$ cat src/rtl/booth_arb_pkg.sv
// Shared constants and radix-4 Booth digit encoding for the arbitrated multiplier.
package booth_arb_pkg;
    localparam int unsigned MUL_W  = 8;
    localparam int unsigned PROD_W = 16;

    typedef enum logic [2:0] {ZERO, P1, M1, P2, M2} booth_digit_e;

    // Window is {b[2i+1], b[2i], b[2i-1]}; the digit is one of -2..+2.
    function automatic booth_digit_e booth_encode(input logic [2:0] win);
        booth_digit_e d;
        case (win)
            3'b001, 3'b010: d = P1;
            3'b011:         d = P2;
            3'b100:         d = M2;
            3'b101, 3'b110: d = M1;
            default:        d = ZERO;
        endcase
        return d;
    endfunction
endpackage

$ cat src/rtl/booth_mul8.sv
// Combinational signed 8x8 -> 16 radix-4 Booth multiplier with a carry-save reduction tree.
module booth_mul8
    import booth_arb_pkg::*;
(
    input  logic [MUL_W-1:0]  a_i,
    input  logic [MUL_W-1:0]  b_i,
    output logic [PROD_W-1:0] prod_o
);
    localparam int unsigned NumPp = MUL_W / 2;
    // Two extra bits so that -(-128) and 2*(-128) are representable.
    localparam int unsigned PpW   = MUL_W + 2;

    logic [MUL_W:0]    b_ext;
    logic [PpW-1:0]    a_x1;
    logic [PpW-1:0]    a_x2;
    logic [PROD_W-1:0] pp [NumPp];

    assign b_ext = {b_i, 1'b0};
    assign a_x1  = {{2{a_i[MUL_W-1]}}, a_i};
    assign a_x2  = {a_i[MUL_W-1], a_i, 1'b0};

    for (genvar g = 0; g < NumPp; g++) begin : g_pp
        booth_digit_e   dig;
        logic [PpW-1:0] sel;

        assign dig = booth_encode(b_ext[2*g +: 3]);

        always_comb begin
            sel = '0;
            case (dig)
                P1:      sel = a_x1;
                M1:      sel = ~a_x1 + PpW'(1);
                P2:      sel = a_x2;
                M2:      sel = ~a_x2 + PpW'(1);
                default: sel = '0;
            endcase
        end

        assign pp[g] = {{(PROD_W - PpW){sel[PpW-1]}}, sel} << (2 * g);
    end

    logic [PROD_W-1:0] sum0, cry0, sum1, cry1;

    assign sum0   = pp[0] ^ pp[1] ^ pp[2];
    assign cry0   = ((pp[0] & pp[1]) | (pp[0] & pp[2]) | (pp[1] & pp[2])) << 1;
    assign sum1   = sum0 ^ cry0 ^ pp[3];
    assign cry1   = ((sum0 & cry0) | (sum0 & pp[3]) | (cry0 & pp[3])) << 1;
    assign prod_o = sum1 + cry1;
endmodule

$ cat src/rtl/booth_mul_arbiter.sv
// Round-robin arbiter sharing one Booth multiplier across N_REQ requesters through a
// two-stage valid/ready pipeline; responses return tagged and in acceptance order.
module booth_mul_arbiter
    import booth_arb_pkg::*;
#(
    parameter  int unsigned N_REQ = 4,
    localparam int unsigned ID_W  = $clog2(N_REQ)
) (
    input  logic                   clk,
    input  logic                   rst_n,
    input  logic [N_REQ-1:0]       req_valid_i,
    input  logic [MUL_W*N_REQ-1:0] req_a_i,
    input  logic [MUL_W*N_REQ-1:0] req_b_i,
    output logic [N_REQ-1:0]       req_ready_o,
    output logic                   rsp_valid_o,
    output logic [ID_W-1:0]        rsp_id_o,
    output logic [PROD_W-1:0]      rsp_prod_o,
    input  logic                   rsp_ready_i,
    output logic                   busy_o
);
    logic              s1_valid_q, s1_valid_d, s2_valid_q, s2_valid_d;
    logic [MUL_W-1:0]  s1_a_q, s1_a_d, s1_b_q, s1_b_d;
    logic [ID_W-1:0]   s1_id_q, s1_id_d, s2_id_q, s2_id_d;
    logic [ID_W-1:0]   ptr_q, ptr_d;
    logic [PROD_W-1:0] s2_prod_q, s2_prod_d, mul_prod;

    logic              s2_load, can_accept, accept, grant_any;
    logic [ID_W-1:0]   grant_id, idx;
    logic [MUL_W-1:0]  a_arr [N_REQ];
    logic [MUL_W-1:0]  b_arr [N_REQ];

    for (genvar g = 0; g < N_REQ; g++) begin : g_unpack
        assign a_arr[g] = req_a_i[g*MUL_W +: MUL_W];
        assign b_arr[g] = req_b_i[g*MUL_W +: MUL_W];
    end

    assign s2_load    = !s2_valid_q || rsp_ready_i;
    assign can_accept = !s1_valid_q || s2_load;

    // Search starts one past the last granted requester.
    always_comb begin
        grant_any = 1'b0;
        grant_id  = '0;
        idx       = '0;
        for (int unsigned k = 1; k <= N_REQ; k++) begin
            idx = ID_W'((32'(ptr_q) + k) % N_REQ);
            if (!grant_any && req_valid_i[idx]) begin
                grant_any = 1'b1;
                grant_id  = idx;
            end
        end
    end

    // rst_n term keeps every grant low while reset is held.
    assign accept      = rst_n && can_accept && grant_any;
    assign req_ready_o = accept ? (N_REQ'(1) << grant_id) : '0;

    booth_mul8 u_mul (
        .a_i    (s1_a_q),
        .b_i    (s1_b_q),
        .prod_o (mul_prod)
    );

    always_comb begin
        s1_valid_d = s1_valid_q;
        s1_a_d     = s1_a_q;
        s1_b_d     = s1_b_q;
        s1_id_d    = s1_id_q;
        s2_valid_d = s2_valid_q;
        s2_prod_d  = s2_prod_q;
        s2_id_d    = s2_id_q;
        ptr_d      = ptr_q;
        if (can_accept) begin
            s1_valid_d = accept;
            if (accept) begin
                s1_a_d  = a_arr[grant_id];
                s1_b_d  = b_arr[grant_id];
                s1_id_d = grant_id;
                ptr_d   = grant_id;
            end
        end
        if (s2_load) begin
            s2_valid_d = s1_valid_q;
            if (s1_valid_q) begin
                s2_prod_d = mul_prod;
                s2_id_d   = s1_id_q;
            end
        end
    end

    always_ff @(posedge clk or negedge rst_n) begin
        if (!rst_n) begin
            s1_valid_q <= 1'b0;
            s1_a_q     <= '0;
            s1_b_q     <= '0;
            s1_id_q    <= '0;
            s2_valid_q <= 1'b0;
            s2_prod_q  <= '0;
            s2_id_q    <= '0;
            ptr_q      <= ID_W'(N_REQ - 1);
        end else begin
            s1_valid_q <= s1_valid_d;
            s1_a_q     <= s1_a_d;
            s1_b_q     <= s1_b_d;
            s1_id_q    <= s1_id_d;
            s2_valid_q <= s2_valid_d;
            s2_prod_q  <= s2_prod_d;
            s2_id_q    <= s2_id_d;
            ptr_q      <= ptr_d;
        end
    end

    assign rsp_valid_o = s2_valid_q;
    assign rsp_id_o    = s2_id_q;
    assign rsp_prod_o  = s2_prod_q;
    assign busy_o      = s1_valid_q || s2_valid_q;
endmodule

$ cat config.mk
export PLATFORM = ihp-sg13g2
export DESIGN_NAME = booth_mul_arbiter
export DESIGN_NICKNAME = d
export VERILOG_FILES = /design/src/rtl/booth_arb_pkg.sv /design/src/rtl/booth_mul8.sv /design/src/rtl/booth_mul_arbiter.sv
export SDC_FILE = /design/constraint.sdc
export NUM_CORES = 1
export LEC_CHECK = 0
export BUFFER_PORTS_ARGS = -buffer_cell sg13g2_buf_2
export CAP_MARGIN = 20
export CORE_UTILIZATION = 46
export DETAILED_ROUTE_END_ITERATION = 8
export PLACE_DENSITY = 0.66
export SLEW_MARGIN = 0
export SYNTH_ARGS = -nofsm -noshare
export SYNTH_HDL_FRONTEND = slang
export SYNTH_HIERARCHICAL = 1
export SYNTH_SLANG_ARGS = --single-unit
$ cat constraint.sdc
create_clock -name clk -period 6.4 [get_ports clk]
set_input_delay 0.32 -clock clk [delete_from_list [all_inputs] [get_ports clk]]
set_output_delay 0.32 -clock clk [all_outputs]
set_load 0.005 [all_outputs]
[Word level (Yosys, flattened, before mapping)]
Index checks and enable logic that the tools add are counted.
Word-level totals
  register bits after elaboration: 40
  input port bits: 71
  output and inout bits: 24
  logic and storage cells: 127
Operators by class
  add/subtract/negate cells: 7
  magnitude comparators: 5
  equal/unequal tests: 37
  shifts and indexed selects: 1
  multiplexer cells: 31
  bitwise gates (word level): 17
  reductions and logical operators: 21
Operator list (count)
  $pmux 10 s4: 4
  $and 15x15->15: 6
  $xor 16x16->16: 4
  $or 15x15->15: 4
  $eq 3x2->1 const B: 14
  $eq 3x3->1 const B: 13
  $pmux 3 s4: 3
  $bmux 8 s2: 2
  $mux 8: 4
  $eq 3x1->1 const B: 7
  $add 10x1->10 const B: 2
  $not 10->10: 2
  $add 16x16->16: 1
  $lt 2x3->1 const B: 4
  $reduce_or 2->1: 6
  $pmux 3 s3: 1
  $bmux 1 s2: 4
  $mux 1: 8
  $mux 2: 4
  $logic_and 1x1->1: 5
  $logic_not 1->1: 5
  $add 2x1->2 const B: 2
  $add 2x2->2 const B: 2
  $eq 2x2->1 const B: 2
  7 further kinds: 10

[Logic depth before layout (Yosys ltp)]
Gate-level depths: netlist (run 1).
  depth in word-level cells: 17
  depth in mapped cells: 19
  gate-level depth less buffers: 14

[Hierarchy]
The synthesis (run 1) kept the hierarchy.
Modules (own cells, without submodules)
  booth_mul8: times used 1, cells an instance 586, area each 5825.2 um^2, sequential area each 0.0 um^2
  booth_mul_arbiter: times used 1, cells an instance 134, area each 3587.0 um^2, sequential area each 1959.6 um^2

[Worst setup path before layout (run 1)]
No wires, ideal clock.
  path kind: register -> register
  from: register s1_a_q[0]
  to: register s2_prod_q[11] (netlist: rsp_prod_o[11])
  library setup time: 0.118 ns
  arrival: 2.421 ns
  required time: 6.282 ns
  path slack: 3.861 ns
  stages on the path, launching flop included: 17
  path buffers: 2
  period minus slack after synthesis: 2.539 ns
  path through: dfrbpq_1 -> buf_4 -> or4_1 -> buf_2 -> nand4_1 -> nand4_1 -> xor2_1 -> xnor2_1 -> a22oi_1 -> nand3_1 -> a21oi_1 -> nor2_2 -> a221oi_1 -> mux2_1 -> nor4_1 -> xor2_1 -> mux2_1
Between the ends
  cells in the longest elaborated chain, start to end: 10
  elaborated cells on any way between the ends: 23
  classes of those cells: add/sub: 3; mux: 4; bitwise: 16
Ends and longest elaborated chain
  start: declaration: RTL line booth_mul_arbiter.sv:22  | logic [MUL_W-1:0] s1_a_q, s1_a_d, s1_b_q, s1_b_d;
  start signal: assignment: RTL line booth_mul_arbiter.sv:94  | s1_a_q <= '0;
  start signal: assignment: RTL line booth_mul_arbiter.sv:103  | s1_a_q <= s1_a_d;
  $not 10->10, on equally long branches: RTL line booth_mul8.sv:32, booth_mul8.sv:34
  $add 10x1->10, on equally long branches: RTL line booth_mul8.sv:32, booth_mul8.sv:34
  $pmux 10 s4: RTL line booth_mul8.sv:30  | case (dig)
  $and 15x15->15: RTL line booth_mul8.sv:45  | assign cry0 = ((pp[0] & pp[1]) | (pp[0] & pp[2]) | (pp[1] & pp[2])) << 1;
  $or 15x15->15 (2 in series): RTL line booth_mul8.sv:45
  $and 15x15->15: RTL line booth_mul8.sv:47  | assign cry1 = ((sum0 & cry0) | (sum0 & pp[3]) | (cry0 & pp[3])) << 1;
  $or 15x15->15 (2 in series): RTL line booth_mul8.sv:47
  $add 16x16->16 *: RTL line booth_mul8.sv:48  | assign prod_o = sum1 + cry1;
  named net mul_prod[11]: RTL line booth_mul_arbiter.sv:25  | logic [PROD_W-1:0] s2_prod_q, s2_prod_d, mul_prod;
  end signal: assignment: RTL line booth_mul_arbiter.sv:107  | s2_prod_q <= s2_prod_d;
  end: declaration: RTL line booth_mul_arbiter.sv:25
Mark *: on every way through the listed nets, which the timed path passes. The rest lies on a longest branch.
A chain may end at the register's enable or synchronous reset.

[Final worst setup path (run 1)]
  from: register s1_a_q[0]
  to: register s2_prod_q[15] (netlist: rsp_prod_o[15])
The elaborated chain is that of the path after synthesis.

==> results.txt, run 1 <==
----------------------------------------------------
[Logic synthesis]
  Multiplexer area fraction after synthesis ... 14.2%
  Simple-Gate Fraction of Synth Area ... between 20% and 30%
  Count of warnings emitted by yosys ... 4
  Post-synthesis compound-gate area fraction ... about a fifth
  Mapped cell area ... about 9400 sq um
  Cell count after synthesis ... between 700 and 800
  Share of synthesized area occupied by flip-flops and latches ... a little over a fifth
  Post-synthesis cell type count ... 33
  Combinational family with the most area after synthesis ... simple AND/OR/NAND/NOR gates
  FF+latch count, synth ... 40
  Mapped Nets ... 791
  Post-synthesis area per instance ... 13.1 sq um
  Xor and xnor fraction of the mapped netlist area ... around 8%

[Routing]
  Total DRC errors in the routed layout ... 0
  Average vias per placed instance ... around 7
  Detailed Routing Iterations Pass 1 ... 5
  Routed WL per cell ... around 27 um
  Wire length after detailed routing ... around 22000 um
  Number of nets with antenna violations after detailed routing ... 0
  Total via count after detailed routing ... between 5000 and 6000
  DRT iter0 DRCs ... ~480

[Floorplan]
  Area of the die ... about 32000 sq um
  Top-level port count ... between 90 and 100
  Initial cell density of the core ... 47.2%
  # rows ... 37
  Tap Cells ... 0
  Core box area ... ~20000 sq um
  Horizontal die dimension ... between 150 and 200 um
  Die Ht ... around 180 um

[Global route]
  Number of antenna violations at the first check in global routing ... 0
  Number of global-route vias before repair ... 5537
  Routing layer with the top usage in global route ... Metal2
  Metal3 usage ... 15.1%
  Wire length of the first global-routing pass ... ~35000 um
  Total gr overflow ... 0
  Global routing Metal2 resource utilization ... roughly 22%
  Metal4 usage ... less than 1%
  Pin count of the biggest net entering global routing ... 9
  Global router's overall resource usage ... 9.33%

[Finish]
  Share of layout cells above drive strength 1 ... about 14%
  Ant diodes ... 0
  Final design instance area without fill ... ~10000 sq um
  P&R area growth vs syn ... 9.70%
  Total number of nets in the final design ... 892
  Number of filler cells placed in the layout ... about 1200

[Worst setup path]
  CP Data Required Time ... about 6500 ps
  WS Path Type ... flip-flop to flip-flop
  Endpoint arrival time on the critical path ... between 3000 and 4000 ps
  Cell family contributing the most delay on the critical path ... simple AND/OR/NAND/NOR gates
  Crit-path slowest cell ... nor4_2
  Endpoint kind of the worst setup timing path ... flip-flop
  Slowest stage delay, CP ... approximately 350 ps
  Number of buffer and inverter stages on the critical path ... 2
  Crit-path cells ... buf_1, nor4_2, buf_1, a221oi_1, nor4_2, a21oi_1, o21ai_1, xor2_1, xnor2_1, nor2_2, nor3_2, a221oi_1, nor4_2, or4_1, nand4_1, mux2_1
  Maximum fanout encountered on the critical timing path ... 8
  Crit path top cell by count ... nor4_2
  Critical Path Source Type ... flip-flop

[STA]
  Number of pins with negative max-slew slack in the final report ... 0
  Final Hold Vio Count ... 0
  Largest clock skew in the final design ... 4.22 ps
  Count of endpoints failing setup in the final report ... 0
  Number of max-fanout violations in the final report ... 0
  RSZ-0062 raised after global routing ... no
  Worst max-slew margin expressed relative to the limit ... between 70% and 80%
  Setup TNS ... 0 ps
  Max Clock Freq ... 0.299 GHz
  Period utilisation layout ... a little over half
  Tmin final ... about 3300 ps
  Transition at the pin with the smallest max-transition slack ... ~670 ps

[Clock network]
  Maximum clock path buffer count ... 2
  Clock tree from TritonCTS ... built
  Clock sink count ... 40
  Hold buffer count at cts ... 0
  Maximum level of the CTS H-tree ... 3
  Cell chosen for the clock root ... buf_8
  Clock buffer count from CTS ... 9
  Buffer count from post-CTS setup fixing ... 0
  Post-cts repair resize count ... 0
  Clock transition at the registers of the reported paths ... 30 ps
  Clock insertion delay at the later pin of the skew report ... between 150 and 200 ps

[Placed design]
  Detail Placement HPWL ... 18000 um
  Count of buffers inserted at the top-level ports ... 94
  GPL Wtd Cong ... a little under 0.6
  Standard cell area after detailed placement ... around 10000 sq um

[Outcome]
  Outcome ... completed

[Flow run]
  Number of max-capacitance violations reported ... 0

[Min path]
  Hold Path Class ... flip-flop to flip-flop

----------------------------------------------------
## synthesized netlist by cell type
library cell	instances	area [sq um]
nand2_1	60	435
o21ai_1	56	508
nor2_1	54	392
a21oi_1	50	454
dfrbpq_1	40	1960
mux2_1	40	726
xnor2_1	38	552
buf_1	36	261
inv_1	36	196
a221oi_1	33	479
a22oi_1	24	260
and2_1	23	209
buf_2	23	209
nor3_1	22	200
nand2b_1	19	172
nand3_1	18	163
a21o_1	17	216
mux4_1	16	610
nor2b_1	15	136
xor2_1	14	203
nand3b_1	13	165
nand4_1	12	131
or2_1	12	109
and3_1	9	114
buf_4	9	131
nor4_1	9	98.0
nor2_2	5	54.4
or3_1	5	63.5
or4_1	4	58.1
and4_1	3	43.5
nor4_2	3	65.3
buf_8	1	23.6
nor3_2	1	16.3
## placed cells by master, fill, tap and decap left out, types with 12 or more instances in the layout
master / n
a21o_1: 17
a21oi_1: 50
a221oi_1: 33
a22oi_1: 24
and2_1: 23
buf_1: 65
buf_2: 94
dfrbpq_1: 40
inv_1: 36
mux2_1: 40
mux4_1: 16
nand2_1: 60
nand2b_1: 19
nand3_1: 18
nand3b_1: 13
nand4_1: 12
nor2_1: 54
nor2b_1: 15
nor3_1: 22
o21ai_1: 56
or2_1: 12
xnor2_1: 38
xor2_1: 14
## stage by stage
stage / util, % / std cells / worst slack [ps] / hold slack [ps]
floorplan: - / 720 / 3860 / 272
finish: 51.8 / 819 / 3050 / 314
detailed placement: 50.7 / 810 / 3130 / 307
global route: 51.8 / 819 / 2790 / 326
global placement: 50.7 / 810 / 3300 / 293
CTS: 51.8 / 819 / 3120 / 317
## kinds of logic after synthesis
kind of cell / Yosys count
AOI/OAI and AO/OA: 180
xor gates and xnor gates: 52
buffers and inverters: 105
DFF: 40
muxes: 56
and+or+nand+nor: 287
## layout make-up
type,count,area (sq um),area share (%)
multi-input cells,575,6630,64.2
flip-flops and latches,40,1960,19.0
repair buffers,159,1320,12.8
clock buffers,9,212,2.06
inverters,36,196,1.90
## sequential cells by signal, indices dropped and copies added, names as in the netlist
register and flops:
rsp_prod_o 16, s1_a_q 8, s1_b_q 8, ptr_q 2
rsp_id_o 2, s1_id_q 2, rsp_valid_o 1, s1_valid_q 1
## worst paths after layout
check	slack [ps]	depth (start not counted)	start	to
max	3050	16	s1_a_q[0]	rsp_prod_o[15]
min	310	1	rsp_prod_o[8]	rsp_prod_o[8]
max reg2reg	3050	16	s1_a_q[0]	rsp_prod_o[15]
min reg2reg	310	1	rsp_prod_o[8]	rsp_prod_o[8]
max in group asynchronous	4880	6	rst_n	s1_a_q[0]
min in group asynchronous	390	1	rst_n	rsp_prod_o[11]
## per-layer routing
metal / vias up / wire length (um)
Metal1: 2819 / -
Metal2: 2528 / 10200
Metal3: 313 / 9840
Metal4: 8 / 1740
Metal5: - / 54
Power of run 1 is left out: the tool's default activity adds up to more than one toggle a clock period on the data nets, which glitch-free logic cannot reach.
==> run 2: changes to the inputs <==
==> constraint.sdc (replaced) <==
create_clock -name clk -period 3.3 [get_ports clk]
set_input_delay 0.165 -clock clk [delete_from_list [all_inputs] [get_ports clk]]
set_output_delay 0.165 -clock clk [all_outputs]
set_load 0.005 [all_outputs]
==> run 2 against run 1 <==
Register-to-register slack lost 2800 ps. Count of clock-buffer cells in the layout did not move. Die area stayed put. Via count fell by 0.53%. Critical path type unchanged.
==> results.txt, run 2 (synthesis gave the netlist of run 1 again) <==
----------------------------------------------------
[Clock network]
  Post-cts repair resize count ... 0
  Cell chosen for the clock root ... buf_8
  Clock tree from TritonCTS ... built
  Clock insertion delay at the later pin of the skew report ... between 150 and 200 ps
  Clock sink count ... 40
  Buffer count from post-CTS setup fixing ... 0
  Maximum clock path buffer count ... 2
  Clock transition at the registers of the reported paths ... 30 ps
  Clock buffer count from CTS ... 9
  Hold buffer count at cts ... 0
  Maximum level of the CTS H-tree ... 3

[Worst setup path]
  Critical Path Source Type ... flip-flop
  CP Data Required Time ... between 3000 and 4000 ps
  Crit-path slowest cell ... nor4_2
  WS Path Type ... flip-flop to flip-flop
  Cell family contributing the most delay on the critical path ... simple AND/OR/NAND/NOR gates
  Worst R2R Path Depth ... 16
  Number of buffer and inverter stages on the critical path ... 2
  Slowest stage delay, CP ... 300 ps
  Crit-path cells ... buf_1, buf_1, nor2b_1, and2_1, a221oi_1, a21oi_1, o21ai_1, xor2_1, xnor2_1, nor2_2, nor3_2, a221oi_1, nor4_2, or4_1, nand4_1, mux2_1
  Endpoint kind of the worst setup timing path ... flip-flop
  Endpoint arrival time on the critical path ... approximately 3100 ps
  Stages on the worst setup path ... 16
  Register-to-register setup slack ... about 260 ps
  Maximum fanout encountered on the critical timing path ... 8

[Routing]
  Metal3 wire len ... just over 10000 um
  DRT iter0 DRCs ... roughly 550
  Number of nets with antenna violations after detailed routing ... 0
  Routed wl Metal4 ... roughly 1600 um
  Average vias per placed instance ... around 6.8
  Total DRC errors in the routed layout ... 0
  Wire length after detailed routing ... 22200 um
  Detailed-routing wirelength on Metal2 ... about 10000 um
  Total via count after detailed routing ... around 5600
  Detailed Routing Iterations Pass 1 ... 5
  Routed WL per cell ... between 20 and 30 um

[Flow run]
  Number of max-capacitance violations reported ... 0

[Finish]
  Number of flip-flops in the largest register ... 16
  Final cell count without fillers ... a little over 800
  Total number of nets in the final design ... 903
  Final design instance area without fill ... ~10000 sq um
  Ant diodes ... 0
  P&R area growth vs syn ... 10.6%
  Most frequent standard cell in the layout excluding fill and tap cells ... buf_2
  Most used cells in the layout excluding fill and tap cells ... buf_2 (97), buf_1 (73), nand2_1 (60)
  Share of layout cells above drive strength 1 ... ~14%

[Floorplan]
  Die Ht ... 178 um
  Initial cell density of the core ... 47.2%
  Horizontal die dimension ... 178 um
  Top-level port count ... 95
  Tap Cells ... 0
  # rows ... 37
  Core box area ... roughly 20000 sq um
  Area of the die ... between 30000 and 40000 sq um

[Placed design]
  Standard cell area after detailed placement ... slightly above 10000 sq um
  Detail Placement HPWL ... between 15000 and 20000 um
  GPL Wtd Cong ... slightly below 0.6
  Count of buffers inserted at the top-level ports ... 94
  Number of placed cells counting well taps ... 820

[STA]
  Worst max-slew margin expressed relative to the limit ... 70.0%
  Largest clock skew in the final design ... about 3.6 ps
  Period utilisation layout ... about 92%
  Number of max-fanout violations in the final report ... 0
  Setup TNS ... 0 ps
  Count of endpoints failing setup in the final report ... 0
  RSZ-0062 raised after global routing ... no
  Max Clock Freq ... roughly 0.33 GHz
  Transition at the pin with the smallest max-transition slack ... 753 ps
  Final Hold Vio Count ... 0
  Number of pins with negative max-slew slack in the final report ... 0
  Tmin final ... roughly 3000 ps

[Min path]
  Hold Path Class ... input pin to flip-flop
  Min-Delay Path Depth ... 3

[Global route]
  Pin count of the biggest net entering global routing ... 9
  Global router's overall resource usage ... a little under a tenth
  Total gr overflow ... 0
  Number of global-route vias before repair ... ~5500
  Number of antenna violations at the first check in global routing ... 0
  Wire length of the first global-routing pass ... around 35000 um

[Outcome]
  Outcome ... completed

----------------------------------------------------
## run 2: cell count changes in the layout (fill, tap and decap cells not counted)
cell,before,now
buf_1,65,73
buf_2,94,97
## run 2: cell type report
class,count,area (sq um)
flip-flops and latches,40,1960
multi-input cells,575,6630
inverters,36,196
fillers,1179,9530
clock buffers,9,212
repair buffers,170,1410
## run 2: metal layers
layer	share of wire, %	track usage (%)	vias up
Metal4	7.3	0.600	13
Metal5	0.23	0	-
Metal1	-	-	2839
Metal3	46	15.5	257
Metal2	46	22.6	2529
## run 2: through the flow
stage	setup slack, ps	hold slack [ps]	utilization (%)
after floorplan	761	262	-
after global placement	364	290	51.1
after detailed placement	246	298	51.1
after CTS	237	199	52.2
after global routing	9.95	200	52.2
final	262	213	52.2
## run 2: worst paths after layout
check,end,startpoint
setup / recovery,rsp_prod_o[15],s1_b_q[3]
hold / removal,rsp_valid_o,rsp_ready_i
setup reg to reg,rsp_prod_o[15],s1_b_q[3]
hold reg to reg,ptr_q[0],ptr_q[0]
max in group asynchronous,s1_b_q[3],rst_n
min in group asynchronous,rsp_prod_o[12],rst_n
## run 2: worst register-to-register path, stage delays in order (launching register included)
cell	delay (ps)
dfrbpq_1	280
buf_1	170
buf_1	170
nor2b_1	90
and2_1	120
a221oi_1	210
a21oi_1	110
o21ai_1	240
xor2_1	180
xnor2_1	270
nor2_2	130
nor3_2	110
a221oi_1	100
nor4_2	300
or4_1	200
nand4_1	110
mux2_1	130
Power of run 2 is left out for the same reason.
